[config.mk]
export PLATFORM = ihp-sg13g2
export DESIGN_NAME = alu_result_stage
export DESIGN_NICKNAME = d
export VERILOG_FILES = /design/src/rtl/alu_result_stage.sv
export SDC_FILE = /design/constraint.sdc
export NUM_CORES = 1
export LEC_CHECK = 0
export ABC_CLOCK_PERIOD_IN_PS = 1500
export BUFFER_PORTS_ARGS = -buffer_cell sg13g2_buf_2
export CORE_MARGIN = 30
export CORE_UTILIZATION = 35
export DETAILED_ROUTE_END_ITERATION = 12
export GPL_ROUTABILITY_DRIVEN = 0
export MAX_ROUTING_LAYER = Metal4
export SYNTH_ARGS = -nofsm -noshare
export SYNTH_HDL_FRONTEND = slang
export SYNTH_SLANG_ARGS = --single-unit
[constraint.sdc]
create_clock -name clk -period 1.5 [get_ports clk]
set_input_delay 0.075 -clock clk [delete_from_list [all_inputs] [get_ports clk]]
set_output_delay 0.075 -clock clk [all_outputs]
set_load 0.005 [all_outputs]
[src/rtl/alu_result_stage.sv]
// Registered result stage: picks the function-code result, owns the HI/LO product
// registers, interlocks MFHI/MFLO against an in-flight MULTU and hands results downstream.
module alu_result_stage #(
   parameter int WIDTH = 32
) (
   input  logic                 clk,
   input  logic                 reset,
   input  logic                 in_valid,
   output logic                 in_ready,
   input  logic [5:0]           Signal,
   input  logic [WIDTH-1:0]     alu_result,
   input  logic [WIDTH-1:0]     shift_result,
   input  logic                 mul_busy,
   input  logic                 mul_done,
   input  logic [2*WIDTH-1:0]   mul_product,
   output logic                 out_valid,
   input  logic                 out_ready,
   output logic [WIDTH-1:0]     dataOut,
   output logic [WIDTH-1:0]     hi_out,
   output logic [WIDTH-1:0]     lo_out
);

   localparam logic [5:0] OP_AND   = 6'd36;
   localparam logic [5:0] OP_OR    = 6'd37;
   localparam logic [5:0] OP_ADD   = 6'd32;
   localparam logic [5:0] OP_SUB   = 6'd34;
   localparam logic [5:0] OP_SLT   = 6'd42;
   localparam logic [5:0] OP_SLL   = 6'd0;
   localparam logic [5:0] OP_MULTU = 6'd25;
   localparam logic [5:0] OP_MFHI  = 6'd16;
   localparam logic [5:0] OP_MFLO  = 6'd18;

   typedef enum logic [1:0] {IDLE, HOLD, STALL} state_t;

   state_t           state, state_nxt;
   logic [WIDTH-1:0] data_q, data_nxt;
   logic [WIDTH-1:0] hi_q, hi_nxt;
   logic [WIDTH-1:0] lo_q, lo_nxt;
   logic             mul_pending, pending_nxt;
   logic             want_hi, want_hi_nxt;
   logic             xfer;
   logic             read_hi;
   logic [WIDTH-1:0] prod_hi, prod_lo;

   // The multiplier's own busy flag is redundant with mul_pending here.
   logic unused_mul_busy;
   assign unused_mul_busy = mul_busy;

   assign prod_hi = mul_product[2*WIDTH-1:WIDTH];
   assign prod_lo = mul_product[WIDTH-1:0];

   assign in_ready  = (state == IDLE) || (state == HOLD && out_ready);
   assign xfer      = in_valid && in_ready;
   assign read_hi   = (Signal == OP_MFHI);
   assign out_valid = (state == HOLD);
   assign dataOut   = data_q;
   assign hi_out    = hi_q;
   assign lo_out    = lo_q;

   // NOTE: every signal written here gets a default first, so no latch is inferred.
   always_comb begin
      state_nxt   = state;
      data_nxt    = data_q;
      hi_nxt      = hi_q;
      lo_nxt      = lo_q;
      pending_nxt = mul_pending;
      want_hi_nxt = want_hi;

      if (mul_done) begin
         hi_nxt      = prod_hi;
         lo_nxt      = prod_lo;
         pending_nxt = 1'b0;
      end

      if (xfer) begin
         state_nxt = HOLD;
         case (Signal)
            OP_MULTU: begin
               pending_nxt = 1'b1;
               state_nxt   = IDLE;
            end
            OP_MFHI, OP_MFLO: begin
               if (mul_done) begin
                  data_nxt = read_hi ? prod_hi : prod_lo;
               end else if (mul_pending) begin
                  state_nxt   = STALL;
                  want_hi_nxt = read_hi;
               end else begin
                  data_nxt = read_hi ? hi_q : lo_q;
               end
            end
            OP_AND, OP_OR, OP_ADD, OP_SUB, OP_SLT: data_nxt = alu_result;
            OP_SLL:                                data_nxt = shift_result;
            default:                               data_nxt = '0;
         endcase
      end else if (state == HOLD && out_ready) begin
         state_nxt = IDLE;
      end else if (state == STALL && mul_done) begin
         data_nxt  = want_hi ? prod_hi : prod_lo;
         state_nxt = HOLD;
      end
   end

   // NOTE: sequential state uses non-blocking <= so every flop samples pre-edge values.
   always_ff @(posedge clk) begin
      if (reset) begin
         state       <= IDLE;
         data_q      <= '0;
         hi_q        <= '0;
         lo_q        <= '0;
         mul_pending <= 1'b0;
         want_hi     <= 1'b0;
      end else begin
         state       <= state_nxt;
         data_q      <= data_nxt;
         hi_q        <= hi_nxt;
         lo_q        <= lo_nxt;
         mul_pending <= pending_nxt;
         want_hi     <= want_hi_nxt;
      end
   end

endmodule
# Word-level counts from Yosys, hierarchy flattened
# Cells that the tools add are included.
# totals
inputBits	140
out_inout_bits	98
wordCells	50
ff_bits	100
# op_classes
muxes	18
bitwise	1
eq_ne	13
reduce_logical	12
# ops
operator	n
2-to-1 mux 32 bit	8
case mux 32 bit (4 select lines)	1
equality test 6 bit, second input constant	5
equality test 6 x 5 -> 1 bit, second input constant	3
2-to-1 mux 2 bit	5
AND reduction 4 bit	2
zero test 6 bit	1
OR reduction 5 bit	1
!= test 2 bit, second input constant	2
!= test 4 bit, second input constant	1
case mux 2 bit (2 select lines)	1
logical AND 1 bit	3
2-to-1 mux 1 bit	3
nonzero test 3 bit	1
equality test 2 x 1 -> 1 bit, second input constant	1
equality test 2 bit, second input constant	1
zero test 2 bit	1
nonzero test 2 bit	1
OR reduction 2 bit	1
logical OR 1 bit	1
inverter 1 bit	1

# Longest topological paths before layout
# Gate-level depths: netlist (run 1).
# depth
depth_word	6
mapped_depth	9
depth_no_buf	5

# Least setup slack after synthesis (run 1)
# No wires, ideal clock.
# synth_path
path_type	register to register
from	reg state[0]
to	reg data_q[13] (netlist: dataOut[13])
stages_incl_launch_ff	9
required_time_ps	1374
period_less_slack_ps	1011
t_arrival_ps	885
path_slack_ps	489
setup_time_ps	126
path_buffers	3
cell_sequence	dfrbpq_1 > nor2b_1 > nor3_1 > buf_2 > and3_1 > buf_8 > buf_16 > o21ai_1 > a21oi_1
# synth_via
elab_chain_cells	6
elab_cells_between_ends	13
classes_between	5 x eq/ne; 1 x mux; 7 x reduce/logical
# synth_lines
item	line	text
start: declaration	35	state_t state, state_nxt;
start signal: assignment	114	state <= state_nxt;
equality test 2 x 1 -> 1 bit	52, 96	
logical AND 1 bit	52, 96	
logical OR 1 bit	52	assign in_ready = (state == IDLE) || (state == HOLD && out_ready);
logical AND 1 bit	53	assign xfer = in_valid && in_ready;
!= test 4 bit (no source line) (tied with other cells)	--	
AND reduction 4 bit (no source line)	--	
end signal: assignment	115	data_q <= data_nxt;
end: declaration	36	logic [WIDTH-1:0] data_q, data_nxt;
# Parallel ways exist; a longest one is shown, timed or not.
# A chain may end at the register's enable or synchronous reset.

# Worst setup path in the final report (run 1)
# layout_path
from	reg state[0]
to	reg data_q[20] (netlist: dataOut[20])
# Same word-level chain as after synthesis.

==> results of run 1 <==
==> cell usage after synthesis <==
cell type / number / area share
a21oi_1: 130 / 0.095
and2_1: 32 / 0.023
and3_1: 1 / 0.0010
buf_1: 59 / 0.035
buf_16: 3 / 0.011
buf_2: 11 / 0.0081
buf_4: 4 / 0.0047
buf_8: 12 / 0.023
dfrbpq_1: 100 / 0.40
inv_1: 35 / 0.015
mux2_1: 2 / 0.0029
mux4_1: 32 / 0.099
nand2_1: 65 / 0.038
nand2b_1: 66 / 0.048
nand3_1: 66 / 0.048
nand4_1: 66 / 0.058
nor2_1: 35 / 0.021
nor2_2: 2 / 0.0018
nor2b_1: 5 / 0.0037
nor2b_2: 1 / 0.0010
nor3_1: 1 / 0.00073
nor4_2: 1 / 0.0018
o21ai_1: 33 / 0.024
or4_1: 33 / 0.039
tiehi: 1 / 0.00059
==> critical path, stage by stage, from the launching register on <==
cell and delay (ns):
dfrbpq_1 0.19, nor2b_1 0.11, nor3_1 0.22, and3_1 0.29, buf_4 0.18, buf_4 0.12, o21ai_1 0.07, a21oi_1 0.07
==> kinds of logic (layout without fill, tap and decap cells) <==
kind of cell,Yosys count,in the layout,synth area share
buffers and inverters,124,506,0.0967
and+or+nand+nor,374,374,0.286
other,1,100,0.000587
muxes,34,34,0.101
AOI/OAI and AO/OA,163,163,0.120
DFF,100,100,0.396
==> final timing paths <==
kind | from | endpoint | slack, ns | cells after the start
max | state[0]$_SDFFE_PP0P_ | dataOut[20]$_SDFFE_PP0P_ | 0.13 | 7
min | reset | dataOut[2]$_SDFFE_PP0P_ | 0.07 | 3
max reg2reg | state[0]$_SDFFE_PP0P_ | dataOut[20]$_SDFFE_PP0P_ | 0.13 | 7
min reg2reg | dataOut[7]$_SDFFE_PP0P_ | dataOut[7]$_SDFFE_PP0P_ | 0.30 | 2
==> power breakdown <==
group / internal, mW / total (mW) / switching, mW
registers: 3.78 / 3.85 / 0.0632
logic: 0.536 / 1.04 / 0.502
clock network: 1.62 / 2.51 / 0.886
==> registers in the layout, indices dropped and copies added (netlist names) <==
| register | cells |
|---|---|
| dataOut | 32 |
| hi_out | 32 |
| lo_out | 32 |
| state | 2 |
| mul_pending | 1 |
| want_hi | 1 |
==> what timing repair did <==
action,CTS,global route
hold buffers,67,0
gates resized for setup,0,0
endpoints found under the hold margin,64,0
setup buffers,0,0
==> metal layers <==
metal	share of wire	vias to the layer above	global-route usage	wire, um
Metal1	-	3792	-	-
Metal2	0.51	3440	0.210	20500
Metal3	0.45	221	0.138	18300
Metal4	0.039	0	0.00112	1560
Metal5	0	-	-	0
==> through the flow <==
| step | utilization | hold slack (ns) | total power [mW] | cells |
|---|---|---|---|---|
| 5_1_grt | 0.496 | 0.0608 | 7.65 | 1277 |
| 3_3_place_gp | 0.441 | 0.265 | 4.78 | 1181 |
| 6_report | 0.496 | 0.0651 | 7.39 | 1277 |
| 2_1_floorplan | - | 0.181 | 4.38 | 895 |
| 4_1_cts | 0.496 | 0.0523 | 7.45 | 1277 |
| 3_5_place_dp | 0.441 | 0.273 | 4.80 | 1181 |
==> area by class of cell <==
class / count / area (um^2) / share of cell area
inverters: 35 / 191 / 0.0110
clock buffers: 17 / 749 / 0.0434
repair buffers: 442 / 4350 / 0.252
tie cells: 100 / 726 / 0.0421
clock inverters: 12 / 65.3 / 0.00379
flip-flops and latches: 100 / 4900 / 0.284
multi-input cells: 571 / 6270 / 0.363
==> placed cells by master (no fill, tap or decap), drive strengths merged <==
| master | Yosys | final |
|---|---|---|
| or4 | 33 | 33 |
| dfrbpq | 100 | 100 |
| nand2 | 65 | 65 |
| nand2b | 66 | 66 |
| and2 | 32 | 32 |
| nor3 | 1 | 1 |
| nand3 | 66 | 66 |
| tiehi | 1 | 100 |
| nor2b | 6 | 6 |
| nor2 | 37 | 37 |
| a21oi | 130 | 130 |
| buf | 89 | 392 |
| o21ai | 33 | 33 |
| dlygate4sd3 | 0 | 67 |
| mux4 | 32 | 32 |
| mux2 | 2 | 2 |
| nor4 | 1 | 1 |
| and3 | 1 | 1 |
| inv | 35 | 47 |
| nand4 | 66 | 66 |
==> results.yml, run 1 <==
run_status:
  status: "complete, but fails checks"
  violations: "max-fanout violations"
logic_synthesis:
  ys_types: 25
  netlist_instances: 796
  yosys_warnings: 1
  synth-seq-cells: 100
  netlist_area_mm2: 0.0124
  synth_area_per_cell_um2: 15.5
  ys_seq_area_frac: 0.396
drt:
  drt_iter0_markers: 511
  route.detailed.drc: 0
  viasPerCell: 5.84
  antenna_left: 0
  routed_wl_um: 40300
  post_drt_wl_per_cell_um: 31.5
  vias: 7453
  drtPass1Iterations: 5
die:
  die_area_mm2: 0.0615
  io_pins: 238
  core_mm2: 0.0348
  rows: 49
  nWellTaps: 0
  chipWidth_um: 248
  start_util: 0.356
  die_h_um: 248
sta:
  drv_fanout: 1
  tightestPinTransition_ns: 0.273
  finClkSkew_ns: 0.00375
  drv_slew: 0
  setup_viol: 0
  max_freq_mhz: 729
  rsz0062_at_grt: "no"
  period_share: 0.914
  max_slew_margin: 0.891
  layout_min_cycle_time_ns: 1.37
  finalSetupTns_ns: 0
  hold_viol_final: 0
  setup_ws_ns: 0.129
clock_network:
  root_buffer: "buf_8"
  cts_tree: "built"
  clock_latency_ns: 0.30
  cts_buffer_depth: 2
  cts_buffers: 17
  clock_sinks: 100
  clkTransAtPathRegs_ns: 0.03
  htreeDepth: 4
finish:
  num_antenna_cells: 0
  fin_nets: 1407
  area_growth_pct: 39.4
  stdcell_area_mm2: 0.0172
  drive_gt1_frac: 0.221
  n_fill_cell: 2059
critical_path:
  endpoint_kind: "register"
  path_max_fanout: 8
  cp-start-kind: "register"
  crit_required_ns: 1.67
  critPathKind: "reg -> reg"
  arrival_ns: 1.54
place:
  io_buffers: 236
  place_area_mm2: 0.0153
  dp_hpwl_um: 33000
  place_ws_ns: 0.134
global_routing:
  grt.total_usage: 0.118
  grt_pass1_vias: 7701
  grt_antenna_before_repair: 0
  grt_max_degree: 17
  grt_pass1_wl_um: 58700
  grt_overflow: 0
pwr:
  powerDensity_mw_per_mm2: 429
  leakage_nw: 1190
  vdd_drop_max_v: 0.0108
hold_path:
  hold_class: "in -> reg"
run:
  drv_cap: 0
Power figures use the tool's default switching activity.
==> run 2: changes to the inputs <==
ABC_AREA = 1   (was default)
==> run 2 against run 1 <==
Effect of this change:
- register-to-register slack improved by 0.05 ns
- global-route usage decreased by 0.082 points
- critical path depth increased by 3
- synthesized cell count increased by 3.0%
- first-iteration DRC count fell by 32%
- final cell count rose by 0.63%
- critical path type unchanged
- the run still ends with max-fanout violations unresolved
- fmax is 3.7% higher
- worst hold slack worse by 0.014 ns
==> results.yml, run 2 <==
drt:
  dr_wl_metal3_um: 17300
  viasPerCell: 5.40
  post_drt_wl_per_cell_um: 28.8
  drt_iter0_markers: 345
  antenna_left: 0
  drtPass1Iterations: 4
  route.detailed.drc: 0
  wl_metal4_um: 1270
  top_layer: "Metal4"
  wl_metal2_um: 18400
  routed_wl_um: 37000
  vias: 6944
die:
  rows: 47
  nWellTaps: 0
  io_pins: 238
  die_h_um: 239
  core_mm2: 0.0316
  chipWidth_um: 239
  die_area_mm2: 0.0570
  start_util: 0.353
finish:
  stdcell_area_mm2: 0.0160
  layout.cells.non_filler: 1285
  fin_nets: 1415
  final_util: 0.505
  drive_gt1_frac: 0.240
  mostFrequentLayoutCell: "nand2_1"
  num_antenna_cells: 0
  layout_common_cells: "nand2_1 (295), buf_2 (246), nand3_1 (163), a21oi_1 (132)"
  area_growth_pct: 42.9
critical_path:
  path_max_fanout: 8
  reg2regPathDepth: 10
  worst-r2r-setup-slack_ns: 0.18
  critPathKind: "reg -> reg"
  arrival_ns: 1.50
  cp-start-kind: "register"
  r2r_start: "state[0]$_SDFFE_PP0P_"
  crit_required_ns: 1.68
  regToRegEndpoint: "dataOut[1]$_SDFFE_PP0P_"
  endpoint_kind: "register"
sta:
  layout_min_cycle_time_ns: 1.32
  finalSetupTns_ns: 0
  rsz0062_at_grt: "no"
  period_share: 0.882
  tightestPinTransition_ns: 0.269
  drv_fanout: 1
  holdWs_ns: 0.0512
  drv_slew: 0
  max_freq_mhz: 756
  setup_ws_ns: 0.177
  setup_viol: 0
  finClkSkew_ns: 0.00299
  max_slew_margin: 0.893
  hold_viol_final: 0
global_routing:
  grt_max_degree: 17
  grt_overflow: 0
  grt_pass1_wl_um: 53800
  grt_pass1_vias: 7241
  grt.total_usage: 0.118
  grt_antenna_before_repair: 0
clock_network:
  htreeDepth: 4
  cts_setup_buffers: 0
  root_buffer: "buf_8"
  clock_sinks: 100
  clock_latency_ns: 0.30
  cts_buffers: 17
  clkTransAtPathRegs_ns: 0.03
  cts_buffer_depth: 2
  cts_tree: "built"
hold_path:
  hold_class: "in -> reg"
  hold_end: "hi_out[18]$_SDFFE_PP0P_"
  holdPathStages: 3
  hp-start: "mul_done"
place:
  place_ws_ns: 0.195
  place_area_mm2: 0.0141
  dp_cells: 1192
  io_buffers: 236
  dp_hpwl_um: 30000
logic_synthesis:
  synth-seq-cells: 100
  synth_area_leaders: "dfrbpq_1 (44%), nand2_1 (19%), nand3_1 (13%)"
  ys_seq_area_frac: 0.438
  synth_comb_area_leader: "simple AND/OR/NAND/NOR gates"
  synth-compound-area-share: 0.109
  synth_area_per_cell_um2: 13.6
  synthFlopType: "dfrbpq_1"
  synth.largest_area_cell: "dfrbpq_1"
  yosys.area_share.simple: 0.373
  synth_xor_xnor_area_share: 0
  yosysMostFrequentCell: "nand2_1"
  netlist_area_mm2: 0.0112
  synth_mux_area_frac: 0
  ys_types: 22
  netlist_top_cells_count: "nand2_1 (295), nand3_1 (163), a21oi_1 (132)"
  synth.top_cell.area_share: 0.438
  netlist_instances: 820
  yosys_warnings: 1
run_status:
  status: "complete, but fails checks"
  violations: "max-fanout violations"
pwr:
  total_power_mw: 7.23
  leakage_nw: 1070
  vdd_drop_max_v: 0.00579
  powerDensity_mw_per_mm2: 452
run:
  drv_cap: 0
## run 2: how the worst max path moves through the flow
stage	startpoint	end	slack, ns	cells after the start
after detailed placement	mul_done	dataOut[0]$_SDFFE_PP0P_	0.19	11
final	state[0]$_SDFFE_PP0P_	dataOut[1]$_SDFFE_PP0P_	0.18	10
after CTS	state[0]$_SDFFE_PP0P_	dataOut[1]$_SDFFE_PP0P_	0.19	10
after floorplan	state[0]$_SDFFE_PP0P_	dataOut[10]$_SDFFE_PP0P_	0.51	11
after global routing	state[0]$_SDFFE_PP0P_	dataOut[1]$_SDFFE_PP0P_	0.08	10
after global placement	mul_done	dataOut[28]$_SDFFE_PP0P_	0.20	11
## run 2: area by class of cell
cell class | count | area, um^2
clock buffers | 17 | 749
clock inverters | 12 | 65.3
fillers | 1934 | 15700
inverters | 14 | 94.3
multi-input cells | 643 | 5390
flip-flops and latches | 100 | 4900
tie cells | 100 | 726
repair buffers | 399 | 4060
## run 2: cells by family (layout without fill, tap and decap cells)
group	after synthesis	in the layout
and+or+nand+nor	509	509
buffers and inverters	76	442
other	1	100
DFF	100	100
AOI/OAI and AO/OA	134	134
## run 2: worst max-delay path, stage by stage, from the launching register on
cell,delay [ns]
dfrbpq_1,0.21
inv_4,0.04
nor2_2,0.04
nor3_2,0.17
inv_2,0.17
buf_4,0.14
buf_1,0.12
a21oi_1,0.09
nand3_1,0.10
nand2_1,0.06
a21oi_1,0.06
## run 2: power breakdown
part | internal [mW] | switching, mW
combinational | 0.452 | 0.481
clock | 1.62 | 0.848
sequential | 3.78 | 0.0462
## run 2: what timing repair did
item / in CTS / in global routing
hold endpoints to repair: 64 / 0
setup endpoints to repair: 0 / 0
resized for setup: 0 / 0
hold buffers: 64 / 0
## run 2: per-layer routing
metal / vias up / GRT usage
Metal3: 155 / 0.140
Metal2: 3171 / 0.203
Metal1: 3618 / -
Metal4: 0 / 0.00347
Metal5: - / -
==> run 3: changes to the inputs <==
ABC_CLOCK_PERIOD_IN_PS = 1430   (was 1500)
clock period = 1.43 ns   (was 1.5 ns; I/O delays follow)
==> run 3 against run 2 <==
Effect of this change:
- via count is 1.5% higher
- sequential cell count unchanged
- total power rose by 4.8%
- clock-buffer cell count unchanged
- highest routed layer unchanged
- first-iteration DRC count grew 16%
- final cell count increased by 0.86%
- combinational power is 4.3% higher
- final area is 0.44% higher
- the run still ends with max-fanout violations unresolved
- register-to-register slack got worse by 0.02 ns
- critical path depth stayed put
- clock skew rose by 0.0024 ns
==> results.yml, run 3 (synthesis results as in run 2) <==
run_status:
  status: "complete, but fails checks"
  violations: "max-fanout violations"
critical_path:
  cp-start-kind: "register"
  worst-r2r-setup-slack_ns: 0.15
  regToRegEndpoint: "dataOut[22]$_SDFFE_PP0P_"
  r2r_start: "state[0]$_SDFFE_PP0P_"
  arrival_ns: 1.46
  slowest_delay_ns: 0.21
  crit_required_ns: 1.61
  reg2regPathDepth: 10
  path_max_fanout: 8
  worst_path_most_repeated_cell: "a21oi_1"
  crit_chain: "inv_4 > nor2_2 > nor3_2 > inv_2 > buf_2 > buf_1 > a21oi_1 > nand3_1 > nand2_1 > a21oi_1"
  cpMaxStageDelayCell: "dfrbpq_1"
  critPathKind: "reg -> reg"
  cp-endpoint: "dataOut[22]$_SDFFE_PP0P_"
  endpoint_kind: "register"
  startpoint: "state[0]$_SDFFE_PP0P_"
global_routing:
  grt_pass1_wl_um: 53800
  grt-busiest-layer: "Metal2"
  grt.total_usage: 0.117
  grt_antenna_before_repair: 0
  grt_max_degree: 17
  grt_util_metal4: 0.00143
  use_metal3: 0.142
  use_metal2: 0.200
  grt_overflow: 0
  grt_pass1_vias: 7402
die:
  chipWidth_um: 239
  start_util: 0.353
  rows: 47
  die_area_mm2: 0.0570
  die_h_um: 239
  io_pins: 238
  core_mm2: 0.0316
  nWellTaps: 0
hold_path:
  hold_class: "in -> reg"
run:
  drv_cap: 0
sta:
  layout_min_cycle_time_ns: 1.28
  period_share: 0.893
  hold_viol_final: 0
  max_slew_margin: 0.892
  tightestPinTransition_ns: 0.272
  drv_slew: 0
  setup_viol: 0
  finalSetupTns_ns: 0
  rsz0062_at_grt: "no"
  drv_fanout: 1
  finClkSkew_ns: 0.00542
  max_freq_mhz: 783
pwr:
  power_frac_clock: 0.342
  pwr-share-seq: 0.530
  vdd_drop_max_v: 0.0146
  leakage_nw: 1070
  switchingPower_mw: 1.44
  netSwitchingFraction: 0.190
  intPower_mw: 6.14
  powerDensity_mw_per_mm2: 472
  pwr-share-comb: 0.128
place:
  dp_hpwl_um: 30100
  io_buffers: 236
drt:
  vias: 7048
  viasPerCell: 5.44
  post_drt_wl_per_cell_um: 28.3
  drtPass1Iterations: 4
  antenna_left: 0
  routed_wl_um: 36700
  drt_iter0_markers: 400
  route.detailed.drc: 0
finish:
  layout_common_cells: "nand2_1 (295), buf_2 (248), nand3_1 (163), a21oi_1 (132)"
  final_util: 0.507
  drive_gt1_frac: 0.238
  fin_nets: 1426
  n_fill_cell: 1897
  num_antenna_cells: 0
  area_growth_pct: 43.6
  mostFrequentLayoutCell: "nand2_1"
clock_network:
  cts_tree: "built"
  cts_buffer_depth: 2
  clock_latency_ns: 0.30
  clkTransAtPathRegs_ns: 0.03
  cts_buffers: 17
  clock_sinks: 100
  htreeDepth: 4
  root_buffer: "buf_8"
==> run 3: cell types whose count changed in the layout (fill, tap and decap cells not counted) <==
cell | before | now
buf_4 | 3 | 0
buf_1 | 79 | 90
buf_2 | 246 | 248
dlygate4sd3_1 | 64 | 65
==> run 3: area by class of cell <==
type                            count  area, um^2  share of cell area
Clock buffer                       17         749              0.0467
Clock inverter                     12        65.3             0.00407
Inverter                           14        94.3             0.00588
Multi-Input combinational cell    643        5390               0.336
Sequential cell                   100        4900               0.305
Tie cell                          100         726              0.0452
Timing Repair Buffer              410        4130               0.257
==> run 3: how the worst min path moves through the flow <==
stage / start / endpoint / slack, ns / depth (start not counted)
2_1_floorplan: mul_product[53] / hi_out[21]$_SDFFE_PP0P_ / 0.20 / 2
3_3_place_gp: mul_product[2] / lo_out[2]$_SDFFE_PP0P_ / 0.28 / 3
3_5_place_dp: mul_product[47] / hi_out[15]$_SDFFE_PP0P_ / 0.28 / 3
4_1_cts: alu_result[22] / dataOut[22]$_SDFFE_PP0P_ / 0.04 / 5
5_1_grt: in_valid / mul_pending$_SDFF_PP0_ / 0.05 / 5
6_report: mul_done / mul_pending$_SDFF_PP0_ / 0.05 / 4
==> run 3: critical path: cells and delay by family (launching register included) <==
family | cells | cell delay (ns)
buffers and inverters | 4 | 0.42
DFF | 1 | 0.21
AOI/OAI and AO/OA | 2 | 0.17
and+or+nand+nor | 4 | 0.35
==> run 3: stage by stage <==
step | cells | hold slack (ns) | power, mW | area (um^2) | setup slack, ns
floorplan | 919 | 0.195 | 4.50 | 11900 | 0.440
global placement | 1202 | 0.278 | 4.89 | 14200 | 0.169
detailed placement | 1202 | 0.281 | 4.90 | 14200 | 0.132
CTS | 1296 | 0.0402 | 7.63 | 16100 | 0.117
global route | 1296 | 0.0473 | 7.85 | 16100 | 0.0202
finish | 1296 | 0.0517 | 7.58 | 16100 | 0.153
==> run 3: power groups by stage <==
stage	clock [mW]	sequential, mW	combinational [mW]
after floorplan	0	4.04	0.454
after global placement	0	4.04	0.847
after detailed placement	0	4.05	0.854
after CTS	2.65	4.01	0.971
after global routing	2.75	4.02	1.07
final	2.59	4.01	0.972
==> run 3: timing repair <==
item / CTS / global route
gates resized for setup: 0 / 1
hold buffers: 65 / 0
endpoints found under the hold margin: 66 / 0
setup buffers: 0 / 0
setup endpoints to repair: 0 / 1
==> run 3: metal layers <==
layer,share of wire,wire length [um]
Metal5,0,0
Metal3,0.47,17100
Metal4,0.031,1130
Metal2,0.50,18400
